[src/rtl/alu_mc_pkg.sv]
// alu_mc_pkg: opcode encodings, FSM state type and shared helpers for alu_mc.
// Optional divider: define ALU_MC_DIV_EN to build DIVU; otherwise 1101 is reserved.
package alu_mc_pkg;

  localparam int ALU_MC_DATA_WIDTH = 32;

  localparam logic [3:0] ALUOP_AND  = 4'b0000;
  localparam logic [3:0] ALUOP_OR   = 4'b0001;
  localparam logic [3:0] ALUOP_ADD  = 4'b0010;
  localparam logic [3:0] ALUOP_XOR  = 4'b0011;
  localparam logic [3:0] ALUOP_NOR  = 4'b0100;
  localparam logic [3:0] ALUOP_SLTU = 4'b0101;
  localparam logic [3:0] ALUOP_SUB  = 4'b0110;
  localparam logic [3:0] ALUOP_SLT  = 4'b0111;
  localparam logic [3:0] ALUOP_SLL  = 4'b1000;
  localparam logic [3:0] ALUOP_SRL  = 4'b1001;
  localparam logic [3:0] ALUOP_SRA  = 4'b1010;
  localparam logic [3:0] ALUOP_MULU = 4'b1100;
  localparam logic [3:0] ALUOP_DIVU = 4'b1101;

  typedef enum logic [1:0] {
    ST_IDLE = 2'd0,
    ST_BUSY = 2'd1,
    ST_DONE = 2'd2
  } state_t;

  // True for opcodes that go through the iterative multiply/divide unit.
  function automatic logic is_multi_op(input logic [3:0] op);
`ifdef ALU_MC_DIV_EN
    return (op == ALUOP_MULU) || (op == ALUOP_DIVU);
`else
    return (op == ALUOP_MULU);
`endif
  endfunction

endpackage

[src/rtl/alu_mc_muldiv.sv]
// alu_mc_muldiv: iterative shift-add multiplier and restoring divider, one
// iteration per cycle for DATA_WIDTH cycles. o_lo/o_hi present the value the
// registers take after the current iteration, so the final result is
// available in the same cycle o_done is high.
// Divider datapath only exists when ALU_MC_DIV_EN is defined.
module alu_mc_muldiv
  import alu_mc_pkg::*;
#(
  parameter int DATA_WIDTH = ALU_MC_DATA_WIDTH,
  parameter int CNT_WIDTH  = $clog2(DATA_WIDTH) + 1
) (
  input  logic                  clk,
  input  logic                  resetn,
  input  logic                  i_start,
  input  logic                  i_is_div,
  input  logic [DATA_WIDTH-1:0] i_a,
  input  logic [DATA_WIDTH-1:0] i_b,
  output logic                  o_done,
  output logic [DATA_WIDTH-1:0] o_lo,
  output logic [DATA_WIDTH-1:0] o_hi,
  output logic                  o_dbz
);

  localparam logic [CNT_WIDTH-1:0] LAST_ITER = CNT_WIDTH'(DATA_WIDTH - 1);

  logic                  r_active;
  logic [CNT_WIDTH-1:0]  r_cnt;
  logic [DATA_WIDTH-1:0] r_hi;
  logic [DATA_WIDTH-1:0] r_lo;
  logic [DATA_WIDTH-1:0] r_opb;
  logic                  r_dbz;
  logic [DATA_WIDTH:0]   w_msum;

  // Multiply step: add multiplicand into the high half when the low bit is set.
  assign w_msum = {1'b0, r_hi} + (r_lo[0] ? {1'b0, r_opb} : '0);

`ifdef ALU_MC_DIV_EN
  logic                  r_is_div;
  logic [DATA_WIDTH:0]   w_dshift;
  logic                  w_dge;
  logic [DATA_WIDTH-1:0] w_dtrial;

  // Divide step: shift next dividend bit into the partial remainder and try
  // subtracting. The difference always fits DATA_WIDTH bits when it is kept.
  assign w_dshift = {r_hi, r_lo[DATA_WIDTH-1]};
  assign w_dge    = (w_dshift >= {1'b0, r_opb});
  assign w_dtrial = w_dshift[DATA_WIDTH-1:0] - r_opb;
`endif

  // Next partial product / partial remainder for this iteration.
  always_comb begin
    o_hi = w_msum[DATA_WIDTH:1];
    o_lo = {w_msum[0], r_lo[DATA_WIDTH-1:1]};
`ifdef ALU_MC_DIV_EN
    if (r_is_div) begin
      o_hi = w_dge ? w_dtrial : w_dshift[DATA_WIDTH-1:0];
      o_lo = {r_lo[DATA_WIDTH-2:0], w_dge};
    end
`endif
  end

  assign o_done = r_active && (r_cnt == LAST_ITER);
  assign o_dbz  = r_dbz;

  // Operand load on start, then one iteration per cycle until the last one.
  always_ff @(posedge clk or negedge resetn) begin
    if (!resetn) begin
      r_active <= 1'b0;
      r_cnt    <= '0;
      r_hi     <= '0;
      r_lo     <= '0;
      r_opb    <= '0;
      r_dbz    <= 1'b0;
`ifdef ALU_MC_DIV_EN
      r_is_div <= 1'b0;
`endif
    end else if (i_start) begin
      r_active <= 1'b1;
      r_cnt    <= '0;
      r_hi     <= '0;
      r_lo     <= i_a;
      r_opb    <= i_b;
      r_dbz    <= i_is_div && (i_b == '0);
`ifdef ALU_MC_DIV_EN
      r_is_div <= i_is_div;
`endif
    end else if (r_active) begin
      r_hi  <= o_hi;
      r_lo  <= o_lo;
      r_cnt <= r_cnt + 1'b1;
      if (o_done) begin
        r_active <= 1'b0;
      end
    end
  end

endmodule

[src/rtl/alu_mc.sv]
// alu_mc: multi-cycle ALU with valid/ready handshakes on both sides.
// Single-cycle ops are computed from the inputs at accept and registered;
// MULU (and DIVU when ALU_MC_DIV_EN is defined) run in alu_mc_muldiv.
//
// state   | meaning
// --------+-----------------------------------------------------------
// ST_IDLE | no result pending, ready for an operation
// ST_BUSY | iterative multiply/divide in progress, inputs not accepted
// ST_DONE | result registered, out_valid high until consumed
module alu_mc
  import alu_mc_pkg::*;
#(
  parameter int DATA_WIDTH  = ALU_MC_DATA_WIDTH,
  parameter int SHAMT_WIDTH = $clog2(DATA_WIDTH),
  parameter int CNT_WIDTH   = $clog2(DATA_WIDTH) + 1
) (
  input  logic                  clk,
  input  logic                  resetn,
  input  logic                  in_valid,
  output logic                  in_ready,
  input  logic [DATA_WIDTH-1:0] A,
  input  logic [DATA_WIDTH-1:0] B,
  input  logic [3:0]            ALUop,
  output logic                  out_valid,
  input  logic                  out_ready,
  output logic [DATA_WIDTH-1:0] Result,
  output logic [DATA_WIDTH-1:0] ResultHi,
  output logic                  Overflow,
  output logic                  CarryOut,
  output logic                  Zero
);

  state_t                r_state;
  state_t                w_state_nxt;
  logic                  w_accept;
  logic                  w_multi;
  logic                  w_md_done;
  logic                  w_md_dbz;
  logic [DATA_WIDTH-1:0] w_md_lo;
  logic [DATA_WIDTH-1:0] w_md_hi;

  logic [DATA_WIDTH:0]   w_add;
  logic [DATA_WIDTH:0]   w_sub;
  logic                  w_add_ovf;
  logic                  w_sub_ovf;
  logic                  w_borrow;
  logic                  w_slt;
  logic [DATA_WIDTH-1:0] w_res;
  logic                  w_ovf;
  logic                  w_cry;

  logic [DATA_WIDTH-1:0] r_result;
  logic [DATA_WIDTH-1:0] r_result_hi;
  logic                  r_ovf;
  logic                  r_cry;

  assign w_multi = is_multi_op(ALUop);

  // Overflow is carry into the MSB xor carry out of it; borrow is inverted carry.
  assign w_add     = {1'b0, A} + {1'b0, B};
  assign w_sub     = {1'b0, A} + {1'b0, ~B} + {{DATA_WIDTH{1'b0}}, 1'b1};
  assign w_add_ovf = (A[DATA_WIDTH-1] ^ B[DATA_WIDTH-1] ^ w_add[DATA_WIDTH-1]) ^ w_add[DATA_WIDTH];
  assign w_sub_ovf = (A[DATA_WIDTH-1] ^ ~B[DATA_WIDTH-1] ^ w_sub[DATA_WIDTH-1]) ^ w_sub[DATA_WIDTH];
  assign w_borrow  = ~w_sub[DATA_WIDTH];
  assign w_slt     = w_sub_ovf ^ w_sub[DATA_WIDTH-1];

  // Single-cycle result and flags; reserved opcodes fall through to zero.
  always_comb begin
    w_res = '0;
    w_ovf = 1'b0;
    w_cry = 1'b0;
    case (ALUop)
      ALUOP_AND:  w_res = A & B;
      ALUOP_OR:   w_res = A | B;
      ALUOP_XOR:  w_res = A ^ B;
      ALUOP_NOR:  w_res = ~(A | B);
      ALUOP_ADD: begin
        w_res = w_add[DATA_WIDTH-1:0];
        w_ovf = w_add_ovf;
        w_cry = w_add[DATA_WIDTH];
      end
      ALUOP_SUB: begin
        w_res = w_sub[DATA_WIDTH-1:0];
        w_ovf = w_sub_ovf;
        w_cry = w_borrow;
      end
      ALUOP_SLT: begin
        w_res = {{(DATA_WIDTH-1){1'b0}}, w_slt};
        w_cry = w_borrow;
      end
      ALUOP_SLTU: begin
        w_res = {{(DATA_WIDTH-1){1'b0}}, w_borrow};
        w_cry = w_borrow;
      end
      ALUOP_SLL:  w_res = A << B[SHAMT_WIDTH-1:0];
      ALUOP_SRL:  w_res = A >> B[SHAMT_WIDTH-1:0];
      ALUOP_SRA:  w_res = DATA_WIDTH'($signed(A) >>> B[SHAMT_WIDTH-1:0]);
      default: ;
    endcase
  end

  // Handshake outputs and next state; in_ready is held low during reset.
  always_comb begin
    w_state_nxt = r_state;
    in_ready    = 1'b0;
    out_valid   = 1'b0;
    case (r_state)
      ST_IDLE: in_ready = resetn;
      ST_DONE: begin
        out_valid = 1'b1;
        in_ready  = resetn & out_ready;
      end
      default: ;
    endcase
    w_accept = in_valid & in_ready;
    case (r_state)
      ST_IDLE: begin
        if (w_accept) w_state_nxt = w_multi ? ST_BUSY : ST_DONE;
      end
      ST_BUSY: begin
        if (w_md_done) w_state_nxt = ST_DONE;
      end
      ST_DONE: begin
        if (w_accept)       w_state_nxt = w_multi ? ST_BUSY : ST_DONE;
        else if (out_ready) w_state_nxt = ST_IDLE;
      end
      default: w_state_nxt = ST_IDLE;
    endcase
  end

  // FSM state register.
  always_ff @(posedge clk or negedge resetn) begin
    if (!resetn) r_state <= ST_IDLE;
    else         r_state <= w_state_nxt;
  end

  // Output registers: load on single-cycle accept or on iterative completion.
  always_ff @(posedge clk or negedge resetn) begin
    if (!resetn) begin
      r_result    <= '0;
      r_result_hi <= '0;
      r_ovf       <= 1'b0;
      r_cry       <= 1'b0;
    end else if (w_accept && !w_multi) begin
      r_result    <= w_res;
      r_result_hi <= '0;
      r_ovf       <= w_ovf;
      r_cry       <= w_cry;
    end else if (w_md_done) begin
      r_result    <= w_md_lo;
      r_result_hi <= w_md_hi;
      r_ovf       <= w_md_dbz;
      r_cry       <= 1'b0;
    end
  end

  alu_mc_muldiv #(
    .DATA_WIDTH (DATA_WIDTH),
    .CNT_WIDTH  (CNT_WIDTH)
  ) u_muldiv (
    .clk      (clk),
    .resetn   (resetn),
    .i_start  (w_accept & w_multi),
    .i_is_div (ALUop == ALUOP_DIVU),
    .i_a      (A),
    .i_b      (B),
    .o_done   (w_md_done),
    .o_lo     (w_md_lo),
    .o_hi     (w_md_hi),
    .o_dbz    (w_md_dbz)
  );

  assign Result   = r_result;
  assign ResultHi = r_result_hi;
  assign Overflow = r_ovf;
  assign CarryOut = r_cry;
  assign Zero     = (r_result == '0);

endmodule

[config.mk]
export PLATFORM = ihp-sg13g2
export DESIGN_NAME = alu_mc
export DESIGN_NICKNAME = d
export VERILOG_FILES = /design/src/rtl/alu_mc_pkg.sv /design/src/rtl/alu_mc_muldiv.sv /design/src/rtl/alu_mc.sv
export SDC_FILE = /design/constraint.sdc
export NUM_CORES = 1
export LEC_CHECK = 0
export BUFFER_PORTS_ARGS = -buffer_cell sg13g2_buf_2
export CORE_UTILIZATION = 35
export DETAILED_ROUTE_END_ITERATION = 6
export PLACE_DENSITY = 0.6
export SLEW_MARGIN = 15
export SYNTH_ARGS = -nofsm -noshare
export SYNTH_HDL_FRONTEND = slang
export SYNTH_SLANG_ARGS = --single-unit
[constraint.sdc]
create_clock -name clk -period 5 [get_ports clk]
set_input_delay 1 -clock clk [delete_from_list [all_inputs] [get_ports clk]]
set_output_delay 1 -clock clk [all_outputs]
set_load 0.05 [all_outputs]
### Yosys cells after proc, flatten, opt, wreduce, memory -nomap -nowiden

Index checks and enable logic that the tools add are counted.

* register bits: 172
* input port bits: 72

* eq/ne operators: 18
* reductions and logical operators: 12
* bitwise operators: 17
* $add $sub $neg: 5
* shifts and indexed selects: 3
* multiplexer cells: 29

Operator list (number)
* $pmux 32 s11: 1
* $mux 32: 9
* $add 32x32->33: 2
* $logic_not 32->1: 2
* $not 32->32: 2
* $add 32x33->33: 1
* $add 33x1->33 const B: 1
* $and 32x32->32: 1
* $or 32x32->32: 1
* $shl 32x5->32: 1
* $shr 32x5->32: 1
* $sshr 32x5->32: 1
* $xor 32x32->32: 1
* $eq 4x4->1 const B: 5
* $eq 4x3->1 const B: 4
* $mux 6: 2
* $mux 2: 5
* $eq 4x2->1 const B: 2
* $mux 1: 8
* $xor 1x1->1: 7
* $add 6x1->6 const B: 1
* $eq 6x5->1 const B: 1
* $pmux 1 s2: 3
* $pmux 2 s3: 1
* 15 further kinds: 21

### Depth between registers and ports, before layout

Gate-level depths: netlist (run 1).

* depth in word-level cells: 8
* depth in mapped cells: 32

### Modules after synthesis

Synthesis (run 1) repeated with hierarchy kept, for this count alone.

* cell total of the unflattened synthesis: 2944
* area total of the unflattened synthesis: 34829.1 um^2

Modules (own cells, without submodules)
* alu_mc: area each 20635.8 um^2, cells an instance 1907, instances 1, sequential area each 3331.2 um^2
* alu_mc_muldiv: area each 14193.3 um^2, cells an instance 1037, instances 1, sequential area each 5094.8 um^2

### Least setup slack after synthesis (run 1)

Ideal clock, no wire load.

* path kind: in2reg
* start point: in B[0]
* end point: reg r_ovf, in the netlist Overflow
* stages on the path: 27
* buffers on the path: 5
* data arrival time: 3.834 ns
* required time: 4.882 ns
* setup slack: 1.048 ns
* cell sequence: buf_2 -> nor2b_1 -> a221oi_1 -> or4_1 -> buf_1 -> a21oi_1 -> o21ai_1 -> a22oi_1 -> buf_2 -> o21ai_1 -> and4_1 -> buf_2 -> o21ai_1 -> a21oi_1 -> a221oi_1 -> buf_2 -> o21ai_1 -> and4_1 -> a221oi_1 -> nor3_2 -> o21ai_1 -> o21ai_1 -> a221oi_1 -> nand2b_1 -> o21ai_1 -> a21o_1 -> and3_1

* word-level cells in the longest chain between the ends: 7

Ends and longest elaborated chain
* start: declaration: RTL line alu_mc.sv:22 `input logic [DATA_WIDTH-1:0] B,`
* $not 32->32: RTL line alu_mc.sv:61 `assign w_sub = {1'b0, A} + {1'b0, ~B} + {{DATA_WIDTH{1'b0}}, 1'b1};`
* $add 32x32->33: RTL line alu_mc.sv:61
* $add 33x1->33: RTL line alu_mc.sv:61
* $xor 1x1->1 (2 in series): RTL line alu_mc.sv:63 `assign w_sub_ovf = (A[DATA_WIDTH-1] ^ ~B[DATA_WIDTH-1] ^ w_sub[DATA_WIDTH-1]) ^ w_sub[DATA_WIDTH];`
* $pmux 1 s2 (*): RTL line alu_mc.sv:72 `case (ALUop)`
* $mux 1 (*): RTL line alu_mc.sv:144 `end else if (w_accept && !w_multi) begin`
* end signal: assignment: RTL line alu_mc.sv:147 `r_ovf <= w_ovf;`
* end signal: assignment: RTL line alu_mc.sv:152 `r_ovf <= w_md_dbz;`
* end: declaration: RTL line alu_mc.sv:54 `logic r_ovf;`

Mark *: on every way between the ends. The rest lies on a longest branch, timed or not.
A chain may end at the register's enable or synchronous reset.

### Worst setup path after layout (run 1)

* start point: in A[1]
* end point: reg r_result[31], in the netlist Result[31]

* word-level cells in the longest chain between the ends: 4

Ends and longest elaborated chain
* start: declaration: RTL line alu_mc.sv:21 `input logic [DATA_WIDTH-1:0] A,`
* $add 32x32->33: RTL line alu_mc.sv:61
* $add 33x1->33: RTL line alu_mc.sv:61
* $pmux 32 s11 (*): RTL line alu_mc.sv:72
* $mux 32 (*): RTL line alu_mc.sv:144
* end signal: assignment: RTL line alu_mc.sv:145 `r_result <= w_res;`
* end signal: assignment: RTL line alu_mc.sv:150 `r_result <= w_md_lo;`
* end: declaration: RTL line alu_mc.sv:52 `logic [DATA_WIDTH-1:0] r_result;`

Marked as above.

==> results of run 1 <==
[worst paths after layout]
| kind | endpoint | slack (ns) | depth (start not counted) | startpoint |
|---|---|---|---|---|
| min | u_muldiv.o_dbz | 0.28 | 1 | u_muldiv.o_dbz |
| max | Result[31] | 0.51 | 24 | A[1] |
| max reg2reg | u_muldiv.r_hi[30] | 0.62 | 23 | u_muldiv.r_opb[0] |
| min reg2reg | u_muldiv.o_dbz | 0.28 | 1 | u_muldiv.o_dbz |
| min in group asynchronous | ResultHi[13] | 0.96 | 1 | resetn |
| max in group asynchronous | Result[21] | 2.34 | 8 | resetn |
[layout make-up]
type                            instances  area, µm²  share of cell area
Clock buffer                           49       2220              0.0630
Timing Repair Buffer                  407       3210              0.0910
Multi-Input combinational cell       2130      20900               0.592
Inverter                               88        490              0.0139
Clock inverter                         12       65.3             0.00185
Sequential cell                       172       8430               0.239
[layout by cell type (no fill, tap or decap), drive strengths merged, types with 74 or more instances in the layout]
master,count
a21oi,285
buf,456
dfrbpq,172
inv,100
mux2,138
nand2,296
nand3,74
nor2,406
nor3,92
o21ai,309
xnor2,75
[sequential cells by signal, summed over array words and instances, names as in the netlist]
| name | cells |
|---|---|
| u_muldiv.r_lo | 32 |
| u_muldiv.r_cnt | 6 |
| ResultHi | 32 |
| u_muldiv.r_opb | 32 |
| u_muldiv.o_dbz | 1 |
| CarryOut | 1 |
| u_muldiv.r_active | 1 |
| Overflow | 1 |
| Result | 32 |
| u_muldiv.r_hi | 32 |
| r_state | 2 |
[kinds of logic after synthesis]
| logic type | Yosys count | synth area share |
|---|---|---|
| XOR/XNOR | 117 | 0.0521 |
| buffers and inverters | 407 | 0.100 |
| AO/OA/AOI/OAI | 765 | 0.233 |
| multiplexers | 140 | 0.0792 |
| AND/OR/NAND/NOR | 1108 | 0.277 |
| flip-flops | 172 | 0.259 |
[where the power goes]
part / internal (W) / switching (W)
Sequential: 0.00257 / 0.000347
Clock: 0.00143 / 0.000551
Combinational: 0.000975 / 0.00170
[metrics by stage]
stage | instance area (µm²) | hold WS (ns) | instances
final | 35300 | 0.278 | 2858
after floorplan | 32600 | 0.255 | 2709
after detailed placement | 33000 | 0.275 | 2796
after global routing | 35300 | 0.299 | 2858
after CTS | 35300 | 0.282 | 2857
after global placement | 33000 | 0.272 | 2796
[per-layer routing]
| metal | up-vias | global-route usage |
|---|---|---|
| Metal1 | 9639 | - |
| Metal2 | 9297 | 0.236 |
| Metal3 | 809 | 0.183 |
| Metal4 | 50 | 0.00212 |
| Metal5 | - | 0.00256 |
[timing repair]
| action | 4_1_cts | 5_1_grt |
|---|---|---|
| setup buffers | 0 | 1 |
| endpoints found under the setup margin | 0 | 4 |
| resized for setup | 0 | 0 |
==> results.toml, run 1 <==
[status]
status = "complete, but fails checks"
violations = "fanout limit"

[die]
dieArea_mm2 = 0.116
die_x_um = 340
nWellTaps = 0
core_mm2 = 0.0922
rows = 80
die_h_um = 340
boundaryPins = 141
start_util = 0.353

[sta]
fin_worst_skew_ns = 0.0187
drv_slew = 0
rsz0062_at_grt = "no"
clock.fmax_mhz = 222
max_slew_margin = 0.809
fin_crit_sh = 0.899
setup_viol = 0
final.min_clock_period_ns = 4.49
worst_slack_ns = 0.505
drv_fanout = 1
max_slew.worst_pin.slew_ns = 0.478
fin_tns_setup_ns = 0
hold_viol = 0

[place]
dp_hpwl_um = 80500
port_buffers = 140
pre_cts_slack_ns = 0.288
globalplace.congestion = 0.546

[global_routing]
grt_pass1_vias = 19500
grt_max_degree = 17
antenna_found_initial = 0
grt_usage = 0.105
grt_pass1_wl_um = 141000
gr-total-overflow = 0

[worst_hold_path]
hold_class = "flop to flop"

[synthesis]
synth_flop_cell = "dfrbpq_1"
yosys_warnings = 1
seq_area_frac_synth = 0.259
ys_top_cells_by_area = "dfrbpq_1, nor2_1, o21ai_1"
syn_area_mm2 = 0.0326
yosysUniqueCellTypes = 40
yosys.area.top_type = "dfrbpq_1"
synthTopCellsByCount = "nor2_1, o21ai_1, nand2_1"
yosys.cell_count.top_type = "nor2_1"
synth.avg_cell_area_um2 = 12.0
synthCells = 2709
synth_fp_nets = 2781
yosys.area.top_type_share = 0.259
synth_seq_cells = 172

[clocking]
cts.sinks = 172
cts_root_buf = "buf_16"
cts_hold_buffers = 0
cts_buffers = 49
clk_pin_slew_ns = 0.02
cts_tree = "built"
htreeDepth = 5
clk_path_buf_depth = 3
clk_latency_ns = 0.30

[worst_setup_path]
cpPeakStageDelay_ns = 0.31
cp-start-kind = "primary input"
crit_family = "simple AND/OR/NAND/NOR gates"
crit_path_max_fanout = 7
crit_top_cell = "nand4_1"
cpMaxStageDelayCell = "nand4_1"
critPathRequiredTime_ns = 5.16
path_cells = "buf_2, buf_1, a21o_1, a221oi_1, or2_1, nand3b_1, nand4_1, nand4_1, nand4_1, nand4_1, nand3_1, nand4_1, a21oi_1, nor3_1, nor3_1, a221oi_1, nor3_1, a221oi_1, nor2_1, nand2_1, nand2_1, a21o_1, nand3_1, a22oi_1"
critPathKind = "primary input to flop"
critPathCaptureType = "flop"
crit_buf_inv = 2
worstPathArrival_ns = 4.66

[detailed_routing]
metal2_length_um = 43400
drc = 0
routedWlPerCell_um = 33.4
vias = 19800
ant_nets = 0
wl_um = 95300
highest_layer = "Metal5"
dr.pass1.iters = 5
route.metal4.wl_um = 4610
first_iter_violations = 1473
route.metal3.wl_um = 46400
via_per_inst = 6.93

[layout]
n_antenna_cell = 0
drive_gt1_frac = 0.0745
areaGrowthSynthToFinish_pct = 8.39
finalCoreUtilization = 0.383
nets = 2920
fill_cells = 6114

[power_and_ir_drop]
powerDensity_mw_per_mm2 = 214
ir_worst_vdd_v = 0.00479
leakagePower_nw = 3690
total_power_w = 0.00756

[flow_run]
max-cap-violations = 0
Power figures use the tool's default switching activity.
==> inputs of run 2 (changes only) <==
--- a/config.mk
+++ b/config.mk
@@ -6,5 +6,7 @@
 export NUM_CORES = 1
 export LEC_CHECK = 0
+export ABC_AREA = 1
 export BUFFER_PORTS_ARGS = -buffer_cell sg13g2_buf_2
+export CORE_MARGIN = 24
 export CORE_UTILIZATION = 35
 export DETAILED_ROUTE_END_ITERATION = 6
==> constraint.sdc (replaced) <==
create_clock -name clk -period 5 [get_ports clk]
set_input_delay 0.25 -clock clk [delete_from_list [all_inputs] [get_ports clk]]
set_output_delay 0.25 -clock clk [all_outputs]
set_load 0.05 [all_outputs]
==> results.toml, run 2 <==
[global_routing]
grt_pass1_vias = 16800
grt_max_degree = 17
grt_usage = 0.0959
grt_pass1_wl_um = 122000
gr-total-overflow = 0
antenna_found_initial = 1

[power_and_ir_drop]
switching_power_w = 0.00200
swShare = 0.310
comb_power_share = 0.278
powerDensity_mw_per_mm2 = 205
ir_worst_vdd_v = 0.00385
clkPwrFrac = 0.306
leakagePower_nw = 3110
intPower_w = 0.00445
p_seq_frac = 0.417

[worst_setup_path]
crit_path_max_fanout = 8
cpMaxStageDelayCell = "dfrbpq_1"
critPathKind = "flop to flop"
worstPathArrival_ns = 4.27
critPathRequiredTime_ns = 5.15
reg2reg_slack_ns = 0.87
r2r_cells = 46
cpPeakStageDelay_ns = 0.25
reg2reg_from = "u_muldiv.r_lo[0]"
cp-start-kind = "flop"
r2r_end = "ResultHi[31]"
critPathCaptureType = "flop"

[detailed_routing]
vias = 17300
highest_layer = "Metal5"
routedWlPerCell_um = 31.1
wl_um = 83300
metal2_length_um = 38900
first_iter_violations = 1250
ant_nets = 0
via_per_inst = 6.46
drc = 0
route.metal4.wl_um = 5490
dr.pass1.iters = 5
route.metal3.wl_um = 38800

[synthesis]
synthCells = 2462
yosys.area.top_type_share = 0.299
synthTopCellsByCount = "nand2_1, o21ai_1, inv_1"
yosys_warnings = 1
yosysUniqueCellTypes = 39
yosys.cell_count.top_type = "nand2_1"
synth_seq_cells = 172
synth.avg_cell_area_um2 = 11.5
seq_area_frac_synth = 0.299
yosys.area.top_type = "dfrbpq_1"
ys_top_cells_by_area = "dfrbpq_1, nand2_1, o21ai_1"
synth_fp_nets = 2534
syn_area_mm2 = 0.0282
synth_flop_cell = "dfrbpq_1"

[die]
dieArea_mm2 = 0.110
start_util = 0.355
rows = 74
nWellTaps = 0
die_h_um = 332
core_mm2 = 0.0794
boundaryPins = 141
die_x_um = 332

[sta]
drv_slew = 0
setup_viol = 0
final.min_clock_period_ns = 4.13
clock.fmax_mhz = 242
fin_worst_skew_ns = 0.00870
max_slew_margin = 0.769
drv_fanout = 1
hold_viol = 0
holdWs_ns = 0.200
fin_crit_sh = 0.825
worst_slack_ns = 0.874
rsz0062_at_grt = "no"
max_slew.worst_pin.slew_ns = 0.579
fin_tns_setup_ns = 0

[clocking]
cts_buffers = 49
clk_path_buf_depth = 3
cts_root_buf = "buf_16"
htreeDepth = 5
cts.sinks = 172
cts_resized = 0
cts_hold_buffers = 0
clk_latency_ns = 0.29
postCtsSetupBuffers = 0
cts_tree = "built"
clk_pin_slew_ns = 0.02

[place]
globalplace.congestion = 0.582
pre_cts_slack_ns = 0.907
dp_hpwl_um = 70700
port_buffers = 140

[worst_hold_path]
hold_path.startpoint = "B[10]"
hold_class = "primary input to flop"
min_to = "u_muldiv.r_opb[10]"
hold_depth = 3

[layout]
layout_commonest_cell = "nand2_1"
final_cell_mix = "nand2_1, inv_1, o21ai_1"
nets = 2738
fill_cells = 5275
drive_gt1_frac = 0.120
n_antenna_cell = 0
areaGrowthSynthToFinish_pct = 11.7
finalCoreUtilization = 0.397

[flow_run]
max-cap-violations = 0

[status]
violations = "fanout limit"
status = "complete, but fails checks"
## run 2: cell types whose count changed in the layout (fill, tap and decap cells not counted), moves of 37 or more
cell,before,now
and2_1,71,14
a21oi_1,278,204
nand2_2,2,84
mux2_1,138,34
nor3_1,89,44
nand2_1,294,433
buf_1,264,189
a221oi_1,54,17
inv_1,96,341
xnor2_1,75,36
nor2_1,406,200
## run 2: layer usage
metal	GRT usage	vias up
Metal1	-	8580
Metal2	0.224	8009
Metal3	0.160	694
Metal4	0.00600	15
Metal5	0	-
## run 2: power by group through the flow
stage          Clock (W)  Combinational (W)  Sequential [W]
2_1_floorplan          0            0.00101         0.00287
3_3_place_gp           0            0.00176         0.00269
3_5_place_dp           0            0.00178         0.00270
4_1_cts          0.00198            0.00179         0.00269
5_1_grt          0.00204            0.00196         0.00273
6_report         0.00197            0.00179         0.00269
## run 2: layout make-up
class,instances,area [µm²],share of cell area
Sequential cell,172,8430,0.268
Clock inverter,12,65.3,0.00207
Clock buffer,49,2220,0.0706
Inverter,341,1890,0.0599
Multi-Input combinational cell,1773,16200,0.516
Timing Repair Buffer,329,2640,0.0839
## run 2: logic make-up after synthesis
| kind of cell | Yosys count | share of synthesized area |
|---|---|---|
| simple gates | 1025 | 0.302 |
| xor+xnor | 49 | 0.0252 |
| compound gates | 665 | 0.227 |
| buf+inv | 517 | 0.125 |
| mux | 34 | 0.0219 |
| flops | 172 | 0.299 |
## run 2: stage by stage
| stage | total power [W] | instance area [µm²] | instances |
|---|---|---|---|
| 2_1_floorplan | 0.00388 | 28200 | 2462 |
| 3_3_place_gp | 0.00445 | 29200 | 2615 |
| 3_5_place_dp | 0.00448 | 29200 | 2615 |
| 4_1_cts | 0.00645 | 31500 | 2676 |
| 5_1_grt | 0.00673 | 31500 | 2676 |
| 6_report | 0.00646 | 31500 | 2676 |
## run 2: worst max-delay path, delay by kind of cell (launching register included)
family                 cells  cell delay (ns)
AND/OR/NAND/NOR           25             1.82
flip-flops                 1             0.25
AO/OA/AOI/OAI             15             1.54
buffers and inverters      6             0.36
## run 2: worst max path at each step
stage                           startpoint                 to  slack (ns)  cells after the start
final                     u_muldiv.r_lo[0]       ResultHi[31]        0.87                     46
after detailed placement              B[1]          Result[0]        0.91                     62
after global routing      u_muldiv.r_lo[0]       ResultHi[31]        0.47                     46
after CTS                 u_muldiv.r_lo[0]       ResultHi[31]        0.88                     46
after floorplan           u_muldiv.r_lo[0]  u_muldiv.r_hi[29]        1.50                     45
after global placement    u_muldiv.r_lo[0]       ResultHi[29]        0.97                     45
==> inputs of run 3 (changes only) <==
ABC_AREA = 0   (was 1)
clock period = 4.2 ns   (was 5 ns; I/O delays follow)
==> results.toml, run 3 (same netlist as run 1, synthesis figures left out) <==
[clocking]
cts_hold_buffers = 0
cts.sinks = 172
cts_root_buf = "buf_16"
clk_path_buf_depth = 3
clk_pin_slew_ns = 0.02
cts_resized = 0
cts_tree = "built"
clk_latency_ns = 0.30
htreeDepth = 5
cts_buffers = 49

[worst_setup_path]
critPathCaptureType = "flop"
r2r_end = "u_muldiv.r_hi[30]"
cp-start-kind = "flop"
r2r_cells = 24
critPathKind = "flop to flop"
crit_path_max_fanout = 6
path_cells = "a21oi_2, a221oi_1, buf_2, a221oi_1, nor3_1, o21ai_1, a21oi_2, a221oi_1, o21ai_1, o21ai_1, a22oi_1, o21ai_1, a21oi_1, nor3_2, nor2_1, a221oi_1, a21o_2, and2_2, nand3b_1, a221oi_1, buf_2, a21oi_2, or4_1, nand4_1"
critPathRequiredTime_ns = 4.37
cpPeakStageDelay_ns = 0.25
worstPathArrival_ns = 4.04
crit_start = "u_muldiv.r_hi[0]"
cpMaxStageDelayCell = "o21ai_1"
reg2reg_slack_ns = 0.33
reg2reg_from = "u_muldiv.r_hi[0]"
crit_top_cell = "a221oi_1"

[place]
dp_hpwl_um = 82000
dpl_cell_area_mm2 = 0.0330
globalplace.congestion = 0.573
port_buffers = 140

[status]
status = "complete, but fails checks"
violations = "fanout limit"

[power_and_ir_drop]
powerDensity_mw_per_mm2 = 255
switching_power_w = 0.00309
leakagePower_nw = 3690
swShare = 0.343
ir_worst_vdd_v = 0.00349
clkPwrFrac = 0.262
intPower_w = 0.00592
comb_power_share = 0.354
p_seq_frac = 0.384

[layout]
final_cell_mix = "nor2_1, o21ai_1, nand2_1"
finalCoreUtilization = 0.384
drive_gt1_frac = 0.0743
areaGrowthSynthToFinish_pct = 8.61
nets = 2930
fin_area_mm2 = 0.0354
n_antenna_cell = 0
layout_commonest_cell = "nor2_1"

[die]
boundaryPins = 141
dieArea_mm2 = 0.125
core_mm2 = 0.0922
start_util = 0.353
die_x_um = 353
nWellTaps = 0
rows = 80
die_h_um = 353

[global_routing]
grt_usage = 0.0989
antenna_found_initial = 0
grt_max_degree = 17
grt_pass1_wl_um = 145000
grt_pass1_vias = 19500
gr-total-overflow = 0

[sta]
fin_worst_skew_ns = 0.0102
final.min_clock_period_ns = 3.87
max_slew_margin = 0.800
clock.fmax_mhz = 259
drv_slew = 0
hold_viol = 0
fin_crit_sh = 0.921
setup_viol = 0
drv_fanout = 1
max_slew.worst_pin.slew_ns = 0.502

[detailed_routing]
dr.pass1.iters = 5
route.metal3.wl_um = 48600
routedWlPerCell_um = 34.2
ant_nets = 0
route.metal4.wl_um = 5370
vias = 20100
wl_um = 98100
drc = 0
via_per_inst = 7.01
first_iter_violations = 1579
metal2_length_um = 44000

[worst_hold_path]
hold_class = "primary input to flop"
min_to = "u_muldiv.r_lo[21]"
hold_depth = 3
hold_path.startpoint = "A[21]"

[flow_run]
max-cap-violations = 0
run 3: changes by cell type in the layout (fill, tap and decap cells not counted), moves of 27 or more:
cell,change
a21o_1,+27
a21oi_1,+74
a221oi_1,+37
and2_1,+57
buf_1,+85
inv_1,-245
mux2_1,+104
nand2_1,-139
nand2_2,-82
nand3_1,-35
nor2_1,+206
nor3_1,+45
xnor2_1,+39
xor2_1,+29
run 3: area by class of cell:
| cell class | instances | area, µm² |
|---|---|---|
| clock buffers | 49 | 2220 |
| clock inverters | 12 | 65.3 |
| fillers | 6114 | 56800 |
| inverters | 88 | 490 |
| multi-input cells | 2130 | 20900 |
| flip-flops and latches | 172 | 8430 |
| repair buffers | 417 | 3290 |
run 3: how the worst max path moves through the flow:
stage / end / slack (ns) / cells past startpoint
detailed placement: u_muldiv.r_hi[30] / 0.07 / 22
global route: u_muldiv.r_hi[30] / -0.01 / 24
CTS: u_muldiv.r_hi[30] / 0.03 / 22
global placement: u_muldiv.r_hi[30] / 0.16 / 22
floorplan: u_muldiv.r_hi[30] / 0.67 / 32
finish: u_muldiv.r_hi[30] / 0.33 / 24
run 3: repair_timing:
item	CTS	global route
setup buffers	0	6
setup endpoints to repair	0	6
endpoints found under the hold margin	0	0
run 3: power groups by stage:
stage | Sequential [W] | Combinational, W | Clock, W
final | 0.00346 | 0.00319 | 0.00236
after global routing | 0.00352 | 0.00350 | 0.00244
after CTS | 0.00346 | 0.00316 | 0.00236
after detailed placement | 0.00347 | 0.00315 | 0
after global placement | 0.00346 | 0.00311 | 0
after floorplan | 0.00354 | 0.00234 | 0
run 3: metrics by stage:
stage               instances  power [W]  hold WS (ns)  setup TNS [ns]  setup WS (ns)
global placement         2801    0.00657         0.270               0          0.161
finish                   2868    0.00901         0.136               0          0.332
detailed placement       2801    0.00662         0.269               0         0.0679
CTS                      2862    0.00898         0.104               0         0.0340
global route             2868    0.00946        0.0940         -0.0103        -0.0103
floorplan                2709    0.00588         0.255               0          0.671
run 3: per-layer routing:
layer | track usage | vias up | share of wire
Metal5 | 0 | - | 0.0016
Metal4 | 0.00287 | 22 | 0.055
Metal3 | 0.177 | 895 | 0.50
Metal2 | 0.220 | 9543 | 0.45
Metal1 | - | 9659 | -
run 3: worst max-delay path: cells and delay by family, from the launching register on:
family / cells / cell delay, ns
AO/OA/AOI/OAI: 15 / 2.44
AND/OR/NAND/NOR: 7 / 0.83
flip-flops: 1 / 0.21
buffers and inverters: 2 / 0.26
